<file path="src/rtl/wtm_mult.sv">
// 5x5 unsigned Wallace-tree multiplier: three 3:2/2:2 reduction layers feed a
// 10-bit ripple-carry adder; product and final carry are registered.

module wtm_fa (
  input  logic a,
  input  logic b,
  input  logic cin,
  output logic sum,
  output logic cout
);
  assign sum  = a ^ b ^ cin;
  assign cout = (a & b) | (cin & (a ^ b));
endmodule

module wtm_ha (
  input  logic a,
  input  logic b,
  output logic sum,
  output logic cout
);
  assign sum  = a ^ b;
  assign cout = a & b;
endmodule

module wtm_mult (
  input  logic       clock,
  input  logic       reset,
  input  logic [4:0] in1,
  input  logic [4:0] in2,
  output logic [9:0] out,
  output logic       cout
);
  logic [4:0] pp [5];

  for (genvar i = 0; i < 5; i++) begin : g_pp_i
    for (genvar j = 0; j < 5; j++) begin : g_pp_j
      assign pp[i][j] = in1[i] & in2[j];
    end
  end

  // Layer 1: column heights 1,2,3,4,5,4,3,2,1
  logic s1_1, c1_1, s1_2, c1_2, s1_3, c1_3, s1_4a, c1_4a, s1_4b, c1_4b;
  logic s1_5, c1_5, s1_6, c1_6, s1_7, c1_7;

  wtm_ha u_l1_1  (.a(pp[0][1]), .b(pp[1][0]),                 .sum(s1_1),  .cout(c1_1));
  wtm_fa u_l1_2  (.a(pp[0][2]), .b(pp[1][1]), .cin(pp[2][0]), .sum(s1_2),  .cout(c1_2));
  wtm_fa u_l1_3  (.a(pp[0][3]), .b(pp[1][2]), .cin(pp[2][1]), .sum(s1_3),  .cout(c1_3));
  wtm_fa u_l1_4a (.a(pp[0][4]), .b(pp[1][3]), .cin(pp[2][2]), .sum(s1_4a), .cout(c1_4a));
  wtm_ha u_l1_4b (.a(pp[3][1]), .b(pp[4][0]),                 .sum(s1_4b), .cout(c1_4b));
  wtm_fa u_l1_5  (.a(pp[1][4]), .b(pp[2][3]), .cin(pp[3][2]), .sum(s1_5),  .cout(c1_5));
  wtm_fa u_l1_6  (.a(pp[2][4]), .b(pp[3][3]), .cin(pp[4][2]), .sum(s1_6),  .cout(c1_6));
  wtm_ha u_l1_7  (.a(pp[3][4]), .b(pp[4][3]),                 .sum(s1_7),  .cout(c1_7));

  // Layer 2: heights 1,1,2,3,3,4,2,2,2
  logic s2_2, c2_2, s2_3, c2_3, s2_4, c2_4, s2_5, c2_5;
  logic s2_6, c2_6, s2_7, c2_7, s2_8, c2_8;

  wtm_ha u_l2_2 (.a(s1_2),     .b(c1_1),                 .sum(s2_2), .cout(c2_2));
  wtm_fa u_l2_3 (.a(s1_3),     .b(pp[3][0]), .cin(c1_2),  .sum(s2_3), .cout(c2_3));
  wtm_fa u_l2_4 (.a(s1_4a),    .b(s1_4b),    .cin(c1_3),  .sum(s2_4), .cout(c2_4));
  wtm_fa u_l2_5 (.a(s1_5),     .b(pp[4][1]), .cin(c1_4a), .sum(s2_5), .cout(c2_5));
  wtm_ha u_l2_6 (.a(s1_6),     .b(c1_5),                 .sum(s2_6), .cout(c2_6));
  wtm_ha u_l2_7 (.a(s1_7),     .b(c1_6),                 .sum(s2_7), .cout(c2_7));
  wtm_ha u_l2_8 (.a(pp[4][4]), .b(c1_7),                 .sum(s2_8), .cout(c2_8));

  // Layer 3: heights 1,1,1,2,2,3,2,2,2,1 -> at most two per column afterwards
  logic s3_3, c3_3, s3_4, c3_4, s3_5, c3_5, s3_6, c3_6, s3_7, c3_7, s3_8, c3_8;

  wtm_ha u_l3_3 (.a(s2_3), .b(c2_2),               .sum(s3_3), .cout(c3_3));
  wtm_ha u_l3_4 (.a(s2_4), .b(c2_3),               .sum(s3_4), .cout(c3_4));
  wtm_fa u_l3_5 (.a(s2_5), .b(c1_4b), .cin(c2_4),  .sum(s3_5), .cout(c3_5));
  wtm_ha u_l3_6 (.a(s2_6), .b(c2_5),               .sum(s3_6), .cout(c3_6));
  wtm_ha u_l3_7 (.a(s2_7), .b(c2_6),               .sum(s3_7), .cout(c3_7));
  wtm_ha u_l3_8 (.a(s2_8), .b(c2_7),               .sum(s3_8), .cout(c3_8));

  logic [9:0] row_a, row_b, sum_d;
  logic [10:0] carry;

  assign row_a = {c2_8, s3_8, s3_7, s3_6, s3_5, s3_4, s3_3, s2_2, s1_1, pp[0][0]};
  assign row_b = {c3_8, c3_7, c3_6, c3_5, c3_4, c3_3, 4'b0000};

  assign carry[0] = 1'b0;
  wtm_ha u_rca_0 (.a(row_a[0]), .b(row_b[0]), .sum(sum_d[0]), .cout(carry[1]));
  for (genvar k = 1; k < 10; k++) begin : g_rca
    wtm_fa u_rca (.a(row_a[k]), .b(row_b[k]), .cin(carry[k]), .sum(sum_d[k]), .cout(carry[k+1]));
  end

  always_ff @(posedge clock) begin
    if (reset) begin
      out  <= 10'd0;
      cout <= 1'b0;
    end else begin
      out  <= sum_d;
      cout <= carry[10];
    end
  end
endmodule

</file>
<file path="config.mk">
export PLATFORM = ihp-sg13g2
export DESIGN_NAME = wtm_mult
export DESIGN_NICKNAME = d
export VERILOG_FILES = /design/src/rtl/wtm_mult.sv
export SDC_FILE = /design/constraint.sdc
export NUM_CORES = 1
export LEC_CHECK = 0
export ABC_CLOCK_PERIOD_IN_PS = 1700
export BUFFER_PORTS_ARGS = -buffer_cell sg13g2_buf_2
export CORE_MARGIN = 18
export CORE_UTILIZATION = 53
export DETAILED_ROUTE_END_ITERATION = 8
export PLACE_DENSITY = 0.77
export SLEW_MARGIN = 25
export SYNTH_ARGS = -nofsm -noshare
export SYNTH_HDL_FRONTEND = slang
export SYNTH_SLANG_ARGS = --single-unit
</file>
<file path="constraint.sdc">
create_clock -name clock -period 1.7 [get_ports clock]
set_input_delay 0.17 -clock clock [delete_from_list [all_inputs] [get_ports clock]]
set_output_delay 0.17 -clock clock [all_outputs]
set_load 0.005 [all_outputs]
</file>
Yosys cells after proc, flatten, opt, wreduce, memory -nomap -nowiden
Index checks and enable logic that the tools add are counted.
Operators by class
  mux-type cells: 0
  reduce and logical (&&, ||, !) cells: 0
  div/mod/pow operators: 0
  equal/unequal tests: 0
  add/subtract/negate cells: 0
  shift operators: 0
  order comparisons: 0
  bitwise operators: 121
  multiply operators: 0
Operators with widths (count)
  $and A1 B1 Y1: 66
  $xor A1 B1 Y1: 41
  $or A1 B1 Y1: 14
Storage, ports and cells
  memories kept: 0
  memory bits (writable): 0
  output and inout port bits: 11
  input port bits: 12
  ROM bits: 0
  register bits: 11
  bits in latches: 0
  logic and storage cells: 123

Depth between registers and ports, before layout
Gate-level depths: netlist of run 1.
  depth after elaboration: 18
  gate-level depth with buffers: 10
  depth with buffers taken out: 8

By module
From an unflattened synthesis of run 1, not the netlist that was laid out.
Unflattened totals
  cell total of the unflattened synthesis: 166
  area total of the unflattened synthesis: 2215.4 µm²
By module, submodules not included
  wtm_mult: sequential area each 538.9 µm², cells an instance 50, times used 1, area each 961.6 µm²
  wtm_fa: sequential area each 0.0 µm², cells an instance 5, times used 18, area each 52.6 µm²
  wtm_ha: sequential area each 0.0 µm², cells an instance 2, times used 13, area each 23.6 µm²

Worst setup path after synthesis of run 1
No wires, ideal clock.
  path type: in2reg
  from: input port in1[1]
  to: register out[7]
  stages: 9
  arrival time: 1499 ps
  setup time: 122 ps
  buffers on the path: 1
  path slack: 79 ps
  data required time: 1578 ps
  cells stage by stage: buf_16 -> nand2_2 -> xor2_1 -> xnor2_1 -> mux2_1 -> o21ai_1 -> nand4_1 -> a221oi_1 -> mux2_1
On the way
  word-level cells in the longest chain between the ends: 13
  elaborated cells between the ends (all ways): 66
  those cells by class: bitwise (66)
Ends and longest elaborated chain
  start: declaration: line 28  | input logic [4:0] in1,
  $and A1 B1 Y1: line 37  | assign pp[i][j] = in1[i] & in2[j];
  $xor A1 B1 Y1: line 11, 12
  $and A1 B1 Y1 / $xor A1 B1 Y1 (equally long branches): line 12, 11
  $or A1 B1 Y1 / $xor A1 B1 Y1 (equally long branches): line 12, 11
  $and A1 B1 Y1 / $xor A1 B1 Y1 (equally long branches): line 12, 11
  $or A1 B1 Y1 / $xor A1 B1 Y1 (equally long branches): line 12, 11
  $xor A1 B1 Y1 (tied with other cells): line 21  | assign sum = a ^ b;
  $and A1 B1 Y1 / $xor A1 B1 Y1 (equally long branches): line 12  | assign cout = (a & b) | (cin & (a ^ b));
  $and A1 B1 Y1: line 12
  $or A1 B1 Y1: line 12
  $and A1 B1 Y1: line 12
  $or A1 B1 Y1: line 12
  $xor A1 B1 Y1 *: line 11  | assign sum = a ^ b ^ cin;
  end signal: assignment: line 93  | out <= sum_d;
  end: declaration: line 30  | output logic [9:0] out,
Mark *: on every way between the ends. The rest lies on a longest branch, timed or not.
A chain may end at the register's enable or synchronous reset.

Worst setup path after layout of run 1
  from: input port in1[2]
  to: register out[7]
On the way
  word-level cells in the longest chain between the ends: 13
  elaborated cells between the ends (all ways): 65
  those cells by class: bitwise (65)
Ends and longest elaborated chain (line)
  $and A1 B1 Y1: 37
  $xor A1 B1 Y1: 11, 12
  $xor A1 B1 Y1: 11
  $xor A1 B1 Y1: 11, 12
  $xor A1 B1 Y1: 11
  $xor A1 B1 Y1: 11, 12
  $xor A1 B1 Y1: 11
  $xor A1 B1 Y1: 12
  $and A1 B1 Y1: 12
  $or A1 B1 Y1: 12
  $and A1 B1 Y1: 12
  $or A1 B1 Y1: 12
  $xor A1 B1 Y1 *: 11
Marked as above.

==> metrics.txt, run 1 <==
# TYPE chip_impl_metric gauge
chip_impl_metric{name="nWellTaps",unit=""} 0
chip_impl_metric{name="largest_register_ff_count",unit=""} 10
chip_impl_metric{name="power.share.switching",unit=""} 0.2736
chip_impl_metric{name="worst_slew_slack_as_a_fraction_of_its_limit",unit=""} 0.9028
chip_impl_metric{name="pwr-share-clk",unit=""} 0.100
chip_impl_metric{name="core.rowCount",unit=""} 18
chip_impl_metric{name="totalWireLength",unit="µm"} 4595
chip_impl_metric{name="cts_inserted_buffers",unit=""} 3
chip_impl_metric{name="p_per_area",unit="mW/mm²"} 259.1
chip_impl_metric{name="worstPathRequired",unit="ns"} 1.74
chip_impl_info{name="synth-main-ff-cell",value="sg13g2_dfrbpq_1"} 1
chip_impl_info{name="synth_top_area_cell",value="sg13g2_dfrbpq_1"} 1
chip_impl_metric{name="finish.net_count",unit=""} 277
chip_impl_metric{name="worst_ep_arrival_time",unit="ns"} 1.57
chip_impl_metric{name="final.setup.tns",unit="ns"} 0
chip_impl_info{name="end_kind",value="register"} 1
chip_impl_metric{name="port_buffers",unit=""} 21
chip_impl_metric{name="syn_area_per_cell",unit="µm²"} 12.25
chip_impl_metric{name="drt-initial-drc-count",unit=""} 105
chip_impl_info{name="top_register",value="out"} 1
chip_impl_metric{name="fp.dieArea",unit="mm²"} 0.01103
chip_impl_info{name="crit_type",value="input port to register"} 1
chip_impl_metric{name="worstMarginPinSlew",unit="ns"} 0.2437
chip_impl_info{name="min-delay-start",value="reset"} 1
chip_impl_metric{name="timing.final.setup_violations",unit=""} 0
chip_impl_metric{name="dpl.hpwl",unit="µm"} 3904
chip_impl_info{name="critical_path.startpoint",value="in1[2]"} 1
chip_impl_metric{name="post-route-min-period",unit="ns"} 1.534
chip_impl_metric{name="dpl.cell_count",unit=""} 258
chip_impl_metric{name="cellLeakagePower",unit="nW"} 118.7
chip_impl_metric{name="ys_seq_area_frac",unit=""} 0.1941
chip_impl_metric{name="cellInternalPower",unit="mW"} 0.5490
chip_impl_info{name="tritoncts_clock_tree",value="done"} 1
chip_impl_info{name="critPathLaunchType",value="input port"} 1
chip_impl_metric{name="post-route-cell-area",unit="mm²"} 0.002918
chip_impl_metric{name="finalCoreUtilization",unit=""} 0.6247
chip_impl_metric{name="synth_cells",unit=""} 206
chip_impl_info{name="yosys.cell_count.top_type",value="sg13g2_nand2_1"} 1
chip_impl_metric{name="start_util",unit=""} 0.5404
chip_impl_metric{name="crit_path_max_fanout",unit=""} 8
chip_impl_metric{name="drv_cap",unit=""} 0
chip_impl_metric{name="yosysWarningCount",unit=""} 1
chip_impl_metric{name="ctsHoldBuffers",unit=""} 0
chip_impl_metric{name="final-max-slew-violation-count",unit=""} 0
chip_impl_metric{name="die_y",unit="µm"} 105.0
chip_impl_metric{name="post_synth_design_cell_area",unit="mm²"} 0.002524
chip_impl_metric{name="antenna-diode-count",unit=""} 0
chip_impl_metric{name="combinationalPowerShare",unit=""} 0.423
chip_impl_metric{name="floorplan.core_area",unit="mm²"} 0.004670
chip_impl_metric{name="drv_fanout",unit=""} 0
chip_impl_metric{name="share_seq_of_total_power",unit=""} 0.478
chip_impl_metric{name="timing_hold_violations_final",unit=""} 0
chip_impl_metric{name="total_net_switching_power",unit="mW"} 0.2069
chip_impl_metric{name="fillCellCount",unit=""} 276
chip_impl_metric{name="area_delta_synth_final",unit="%"} 15.60
chip_impl_metric{name="grt_first_pass_wirelength",unit="µm"} 7495
chip_impl_metric{name="cts.sinks",unit=""} 10
chip_impl_metric{name="postRouteAntennaNets",unit=""} 0
chip_impl_metric{name="routed_wire_per_std_cell",unit="µm"} 17.47
chip_impl_metric{name="cts_max_level",unit=""} 1
chip_impl_info{name="result_of_the_run",value="finished clean"} 1
chip_impl_metric{name="synth_largest_type_area_fraction",unit=""} 0.1941
chip_impl_metric{name="io_pins",unit=""} 23
chip_impl_info{name="synth_commonest_cells",value="29 x sg13g2_nand2_1, 17 x sg13g2_o21ai_1, 14 x sg13g2_xnor2_1"} 1
chip_impl_metric{name="postSynthRegisterBits",unit=""} 10
chip_impl_metric{name="route.detailed.vias_per_inst",unit=""} 5.688
chip_impl_metric{name="timing.final.crit_share",unit=""} 0.9025
chip_impl_metric{name="final_cells",unit=""} 263
chip_impl_metric{name="clk_transition_reported_paths",unit="ns"} 0.05
chip_impl_metric{name="post_synth_num_cell_types",unit=""} 33
chip_impl_metric{name="detailed_place.area",unit="mm²"} 0.002874
chip_impl_metric{name="grt_overflow",unit=""} 0
chip_impl_metric{name="drt-pass1-iter-count",unit=""} 4
chip_impl_metric{name="detailroute.via_count",unit=""} 1496
chip_impl_info{name="cts_root_buf",value="sg13g2_buf_2"} 1
chip_impl_metric{name="grt_max_degree",unit=""} 9
chip_impl_metric{name="globalRouteTotalUtil",unit=""} 0.05945
chip_impl_metric{name="vdd.ir_drop.worst",unit="mV"} 1.505
chip_impl_metric{name="drc",unit=""} 0
chip_impl_info{name="grt_setup_unrepaired",value="no"} 1
chip_impl_info{name="yosys-top-cells-area",value="sg13g2_dfrbpq_1 19%, sg13g2_nand2_1 8.3%, sg13g2_xnor2_1 8.1%"} 1
chip_impl_metric{name="clockBufferDepth",unit=""} 2
chip_impl_info{name="registers_with_the_most_flip_flops",value="out x10"} 1
chip_impl_metric{name="gp_congestion",unit=""} 0.4893
chip_impl_metric{name="die_w",unit="µm"} 105.0
chip_impl_info{name="worstHoldPathType",value="input port to register"} 1
chip_impl_metric{name="fmax",unit="GHz"} 0.6518
chip_impl_metric{name="grt_antenna_before_repair",unit=""} 0
chip_impl_metric{name="drive_gt1_frac",unit=""} 0.1293
chip_impl_metric{name="first_global_vias",unit=""} 1410
==> worst max-delay path, cell delays in order <==
cell	delay, ns
sg13g2_buf_2	0.10
sg13g2_nand2_1	0.08
sg13g2_o21ai_1	0.19
sg13g2_buf_2	0.17
sg13g2_nor2_1	0.06
sg13g2_mux2_1	0.14
sg13g2_o21ai_1	0.16
sg13g2_nand4_1	0.13
sg13g2_a221oi_1	0.18
sg13g2_mux2_1	0.19
==> stage by stage <==
stage	hold WS (ns)	worst slack, ns	power (mW)
after floorplan	0.3202	0.07898	0.5957
after global placement	0.3253	0.002256	0.6746
after detailed placement	0.3274	-0.04660	0.6816
after CTS	0.1674	0.1184	0.7546
after global routing	0.1651	0.04259	0.8014
final	0.1683	0.1657	0.7560
==> metal layers <==
layer   GRT usage  up-vias  wire (µm)  part of all wire
Metal1          -      822          -                 -
Metal2     0.1561      635       2320              0.50
Metal3    0.09018       39       1998              0.43
Metal4          0        0        276             0.060
Metal5          0        -          0                 0
==> power groups by stage <==
| stage | Sequential, mW | Clock [mW] | Combinational (mW) |
|---|---|---|---|
| 2_1_floorplan | 0.367 | 0 | 0.228 |
| 3_5_place_dp | 0.366 | 0 | 0.316 |
| 6_report | 0.361 | 0.0753 | 0.320 |
| 5_1_grt | 0.362 | 0.0863 | 0.353 |
| 3_3_place_gp | 0.365 | 0 | 0.310 |
| 4_1_cts | 0.361 | 0.0768 | 0.317 |
==> final timing paths <==
path,endpoint,depth (start not counted)
min,out[5],2
max,out[7],10
==> kinds of logic after synthesis <==
logic type,synth area share
other,0.005752
xor gates and xnor gates,0.1265
AOI/OAI and AO/OA,0.2019
and+or+nand+nor,0.3415
buffers and inverters,0.07837
DFF,0.1941
muxes,0.05177
==> what timing repair did <==
action	CTS	global route
setup endpoints to repair	0	1
setup buffers	0	2
resized for setup	0	1
==> cell type report <==
cell class | instances | area, µm² | area share
multi-input cells | 176 | 1822 | 0.6244
flip-flops and latches | 10 | 489.9 | 0.1679
repair buffers | 60 | 482.6 | 0.1654
tie cells | 11 | 79.83 | 0.02736
clock buffers | 3 | 27.22 | 0.009328
inverters | 3 | 16.33 | 0.005597
==> cell usage in the layout, fill, tap and decap left out, drive strengths merged, types with 11 or more instances in the layout <==
master | Yosys | routed
xnor2 | 14 | 14
nand2 | 31 | 31
nor2b | 12 | 12
o21ai | 17 | 17
nor2 | 11 | 11
a21oi | 11 | 11
and2 | 11 | 11
a22oi | 11 | 11
buf | 15 | 63
Power figures use the tool's default switching activity.
==> inputs of run 2 (changes only) <==
--- a/config.mk
+++ b/config.mk
@@ -6,11 +6,12 @@
 export NUM_CORES = 1
 export LEC_CHECK = 0
 export ABC_CLOCK_PERIOD_IN_PS = 1700
-export BUFFER_PORTS_ARGS = -buffer_cell sg13g2_buf_2
+export BUFFER_PORTS_ARGS = -buffer_cell sg13g2_buf_4
 export CORE_MARGIN = 18
 export CORE_UTILIZATION = 53
 export DETAILED_ROUTE_END_ITERATION = 8
 export PLACE_DENSITY = 0.77
+export SETUP_SLACK_MARGIN = 0.2
 export SLEW_MARGIN = 25
 export SYNTH_ARGS = -nofsm -noshare
 export SYNTH_HDL_FRONTEND = slang
==> run 2 against run 1 <==
Cell area grew 12%. Cell count grew 4.6%. First-iteration DRC count grew 15%. Die area is the same. Clock power grew 0.5%. Flip-flop and latch count is the same. Via count grew 4.7%. Setup slack lost 0.026 ns. Sequential share of layout area shrank 1.8 points. Worst hold slack lost 0.014 ns. Combinational power grew 17%.
==> metrics.txt, run 2 (synthesis results as in run 1) <==
# TYPE chip_impl_metric gauge
chip_impl_metric{name="wirelength_metal2",unit="µm"} 2597
chip_impl_metric{name="drt-pass1-iter-count",unit=""} 4
chip_impl_metric{name="largest_register_ff_count",unit=""} 10
chip_impl_metric{name="detailed_place.area",unit="mm²"} 0.002987
chip_impl_metric{name="worstPathRequired",unit="ns"} 1.74
chip_impl_metric{name="drt-initial-drc-count",unit=""} 121
chip_impl_metric{name="globalRouteTotalUtil",unit=""} 0.06349
chip_impl_info{name="top_register",value="out"} 1
chip_impl_metric{name="worstMarginPinSlew",unit="ns"} 0.2269
chip_impl_metric{name="grt_first_pass_wirelength",unit="µm"} 8064
chip_impl_info{name="critPathSlowestCell",value="sg13g2_a221oi_1"} 1
chip_impl_metric{name="cts_max_level",unit=""} 1
chip_impl_metric{name="io_pins",unit=""} 23
chip_impl_metric{name="totalWireLength",unit="µm"} 4985
chip_impl_metric{name="fp.dieArea",unit="mm²"} 0.01103
chip_impl_metric{name="cts_inserted_buffers",unit=""} 3
chip_impl_info{name="tritoncts_clock_tree",value="done"} 1
chip_impl_metric{name="pre_cts_setup_slack",unit="ns"} -0.02544
chip_impl_metric{name="worst_ep_arrival_time",unit="ns"} 1.60
chip_impl_metric{name="timing.final.crit_share",unit=""} 0.9180
chip_impl_metric{name="sequential_cell_area",unit="µm²"} 489.9
chip_impl_metric{name="area_delta_synth_final",unit="%"} 29.40
chip_impl_metric{name="final.setup.tns",unit="ns"} 0
chip_impl_metric{name="wl_metal4",unit="µm"} 225
chip_impl_info{name="crit_type",value="input port to register"} 1
chip_impl_info{name="worstHoldPathType",value="input port to register"} 1
chip_impl_metric{name="layout_setup_ws",unit="ns"} 0.1394
chip_impl_info{name="critPathLaunchType",value="input port"} 1
chip_impl_metric{name="routed_wire_per_std_cell",unit="µm"} 18.13
chip_impl_metric{name="cellLeakagePower",unit="nW"} 106.0
chip_impl_metric{name="timing_hold_violations_final",unit=""} 0
chip_impl_metric{name="dpl.hpwl",unit="µm"} 3776
chip_impl_metric{name="port_buffers",unit=""} 21
chip_impl_metric{name="ctsHoldBuffers",unit=""} 0
chip_impl_info{name="crit_family",value="compound AO/OA/AOI/OAI gates"} 1
chip_impl_metric{name="gp_congestion",unit=""} 0.4745
chip_impl_metric{name="timing.critical_path.slowest_cell_delay",unit="ns"} 0.20
chip_impl_metric{name="clockBufferDepth",unit=""} 2
chip_impl_metric{name="finalCoreUtilization",unit=""} 0.6993
chip_impl_metric{name="buffers_inverters_on_critical_path",unit=""} 3
chip_impl_metric{name="cts.sinks",unit=""} 10
chip_impl_metric{name="floorplan.core_area",unit="mm²"} 0.004670
chip_impl_metric{name="nWellTaps",unit=""} 0
chip_impl_info{name="registers_with_the_most_flip_flops",value="out x10"} 1
chip_impl_metric{name="route.detailed.vias_per_inst",unit=""} 5.695
chip_impl_metric{name="fmax",unit="GHz"} 0.6408
chip_impl_metric{name="detailroute.via_count",unit=""} 1566
chip_impl_metric{name="drv_fanout",unit=""} 0
chip_impl_info{name="grt_setup_unrepaired",value="yes"} 1
chip_impl_info{name="layout_commonest_cell",value="sg13g2_buf_1"} 1
chip_impl_metric{name="post-route-cell-area",unit="mm²"} 0.003266
chip_impl_metric{name="start_util",unit=""} 0.5404
chip_impl_metric{name="report.power.total",unit="mW"} 0.8134
chip_impl_metric{name="postRouteAntennaNets",unit=""} 0
chip_impl_metric{name="first_global_vias",unit=""} 1435
chip_impl_metric{name="die_y",unit="µm"} 105.0
chip_impl_metric{name="timing.final.setup_violations",unit=""} 0
chip_impl_metric{name="fillCellCount",unit=""} 257
chip_impl_metric{name="clk_transition_reported_paths",unit="ns"} 0.05
chip_impl_info{name="result_of_the_run",value="finished clean"} 1
chip_impl_metric{name="multiInputGateArea",unit="mm²"} 0.001833
chip_impl_metric{name="worst_slew_slack_as_a_fraction_of_its_limit",unit=""} 0.9095
chip_impl_metric{name="finish.net_count",unit=""} 289
chip_impl_metric{name="drc",unit=""} 0
chip_impl_metric{name="crit_path_max_fanout",unit=""} 7
chip_impl_metric{name="grt_overflow",unit=""} 0
chip_impl_metric{name="antenna-diode-count",unit=""} 0
chip_impl_metric{name="drive_gt1_frac",unit=""} 0.1527
chip_impl_metric{name="p_per_area",unit="mW/mm²"} 249.1
chip_impl_metric{name="grt_antenna_before_repair",unit=""} 0
chip_impl_metric{name="final-max-slew-violation-count",unit=""} 0
chip_impl_metric{name="wl_metal3",unit="µm"} 2162
chip_impl_metric{name="vdd.ir_drop.worst",unit="mV"} 2.967
chip_impl_metric{name="die_w",unit="µm"} 105.0
chip_impl_info{name="leading_cell_types_in_the_layout_fill_and_taps_excluded",value="40 x sg13g2_buf_1, 29 x sg13g2_nand2_1, 17 x sg13g2_o21ai_1, 16 x sg13g2_buf_4, 14 x sg13g2_xnor2_1"} 1
chip_impl_info{name="cts_root_buf",value="sg13g2_buf_2"} 1
chip_impl_info{name="end_kind",value="register"} 1
chip_impl_metric{name="core.rowCount",unit=""} 18
chip_impl_metric{name="grt_max_degree",unit=""} 9
chip_impl_info{name="worstPathCellList",value="buf_16, a22oi_1, o21ai_1, buf_2, buf_8, and2_1, mux2_1, o21ai_1, nand4_1, a221oi_1, mux2_1"} 1
chip_impl_metric{name="drv_cap",unit=""} 0
chip_impl_metric{name="post-route-min-period",unit="ns"} 1.561
==> run 2: changes by cell type in the layout (fill, tap and decap cells not counted), sizes merged <==
cell and change:
buf +12
==> run 2: what timing repair did <==
action	CTS	global route
pin swaps	8	11
setup endpoints to repair	1	4
setup buffers	6	8
gates resized for setup	10	8
==> run 2: area by class of cell <==
type | instances | area share
Multi-Input combinational cell | 176 | 0.5611
Clock buffer | 3 | 0.008333
Sequential cell | 10 | 0.1500
Timing Repair Buffer | 72 | 0.2511
Tie cell | 11 | 0.02444
Inverter | 3 | 0.005000
==> run 2: per-layer routing <==
metal | track usage | vias to the layer above | share of wire
Metal1 | - | 848 | -
Metal2 | 0.1691 | 674 | 0.52
Metal3 | 0.09452 | 44 | 0.43
Metal4 | 0 | 0 | 0.045
Metal5 | 0 | - | 0
==> run 2: stage by stage <==
stage                     hold WS, ns  cells
final                          0.1543    275
after global placement         0.3153    258
after global routing           0.1370    275
after floorplan                0.3201    215
after detailed placement       0.3155    258
after CTS                      0.1475    267
==> run 2: power breakdown <==
| group | switching [mW] | internal [mW] |
|---|---|---|
| Combinational | 0.173 | 0.202 |
| Clock | 0.0407 | 0.0349 |
| Sequential | 0.00487 | 0.357 |
==> run 2: path summary, 6_finish.rpt <==
kind	slack, ns	start	depth (start not counted)	endpoint
max	0.14	in1[0]	11	out[7]
min	0.15	reset	2	out[5]
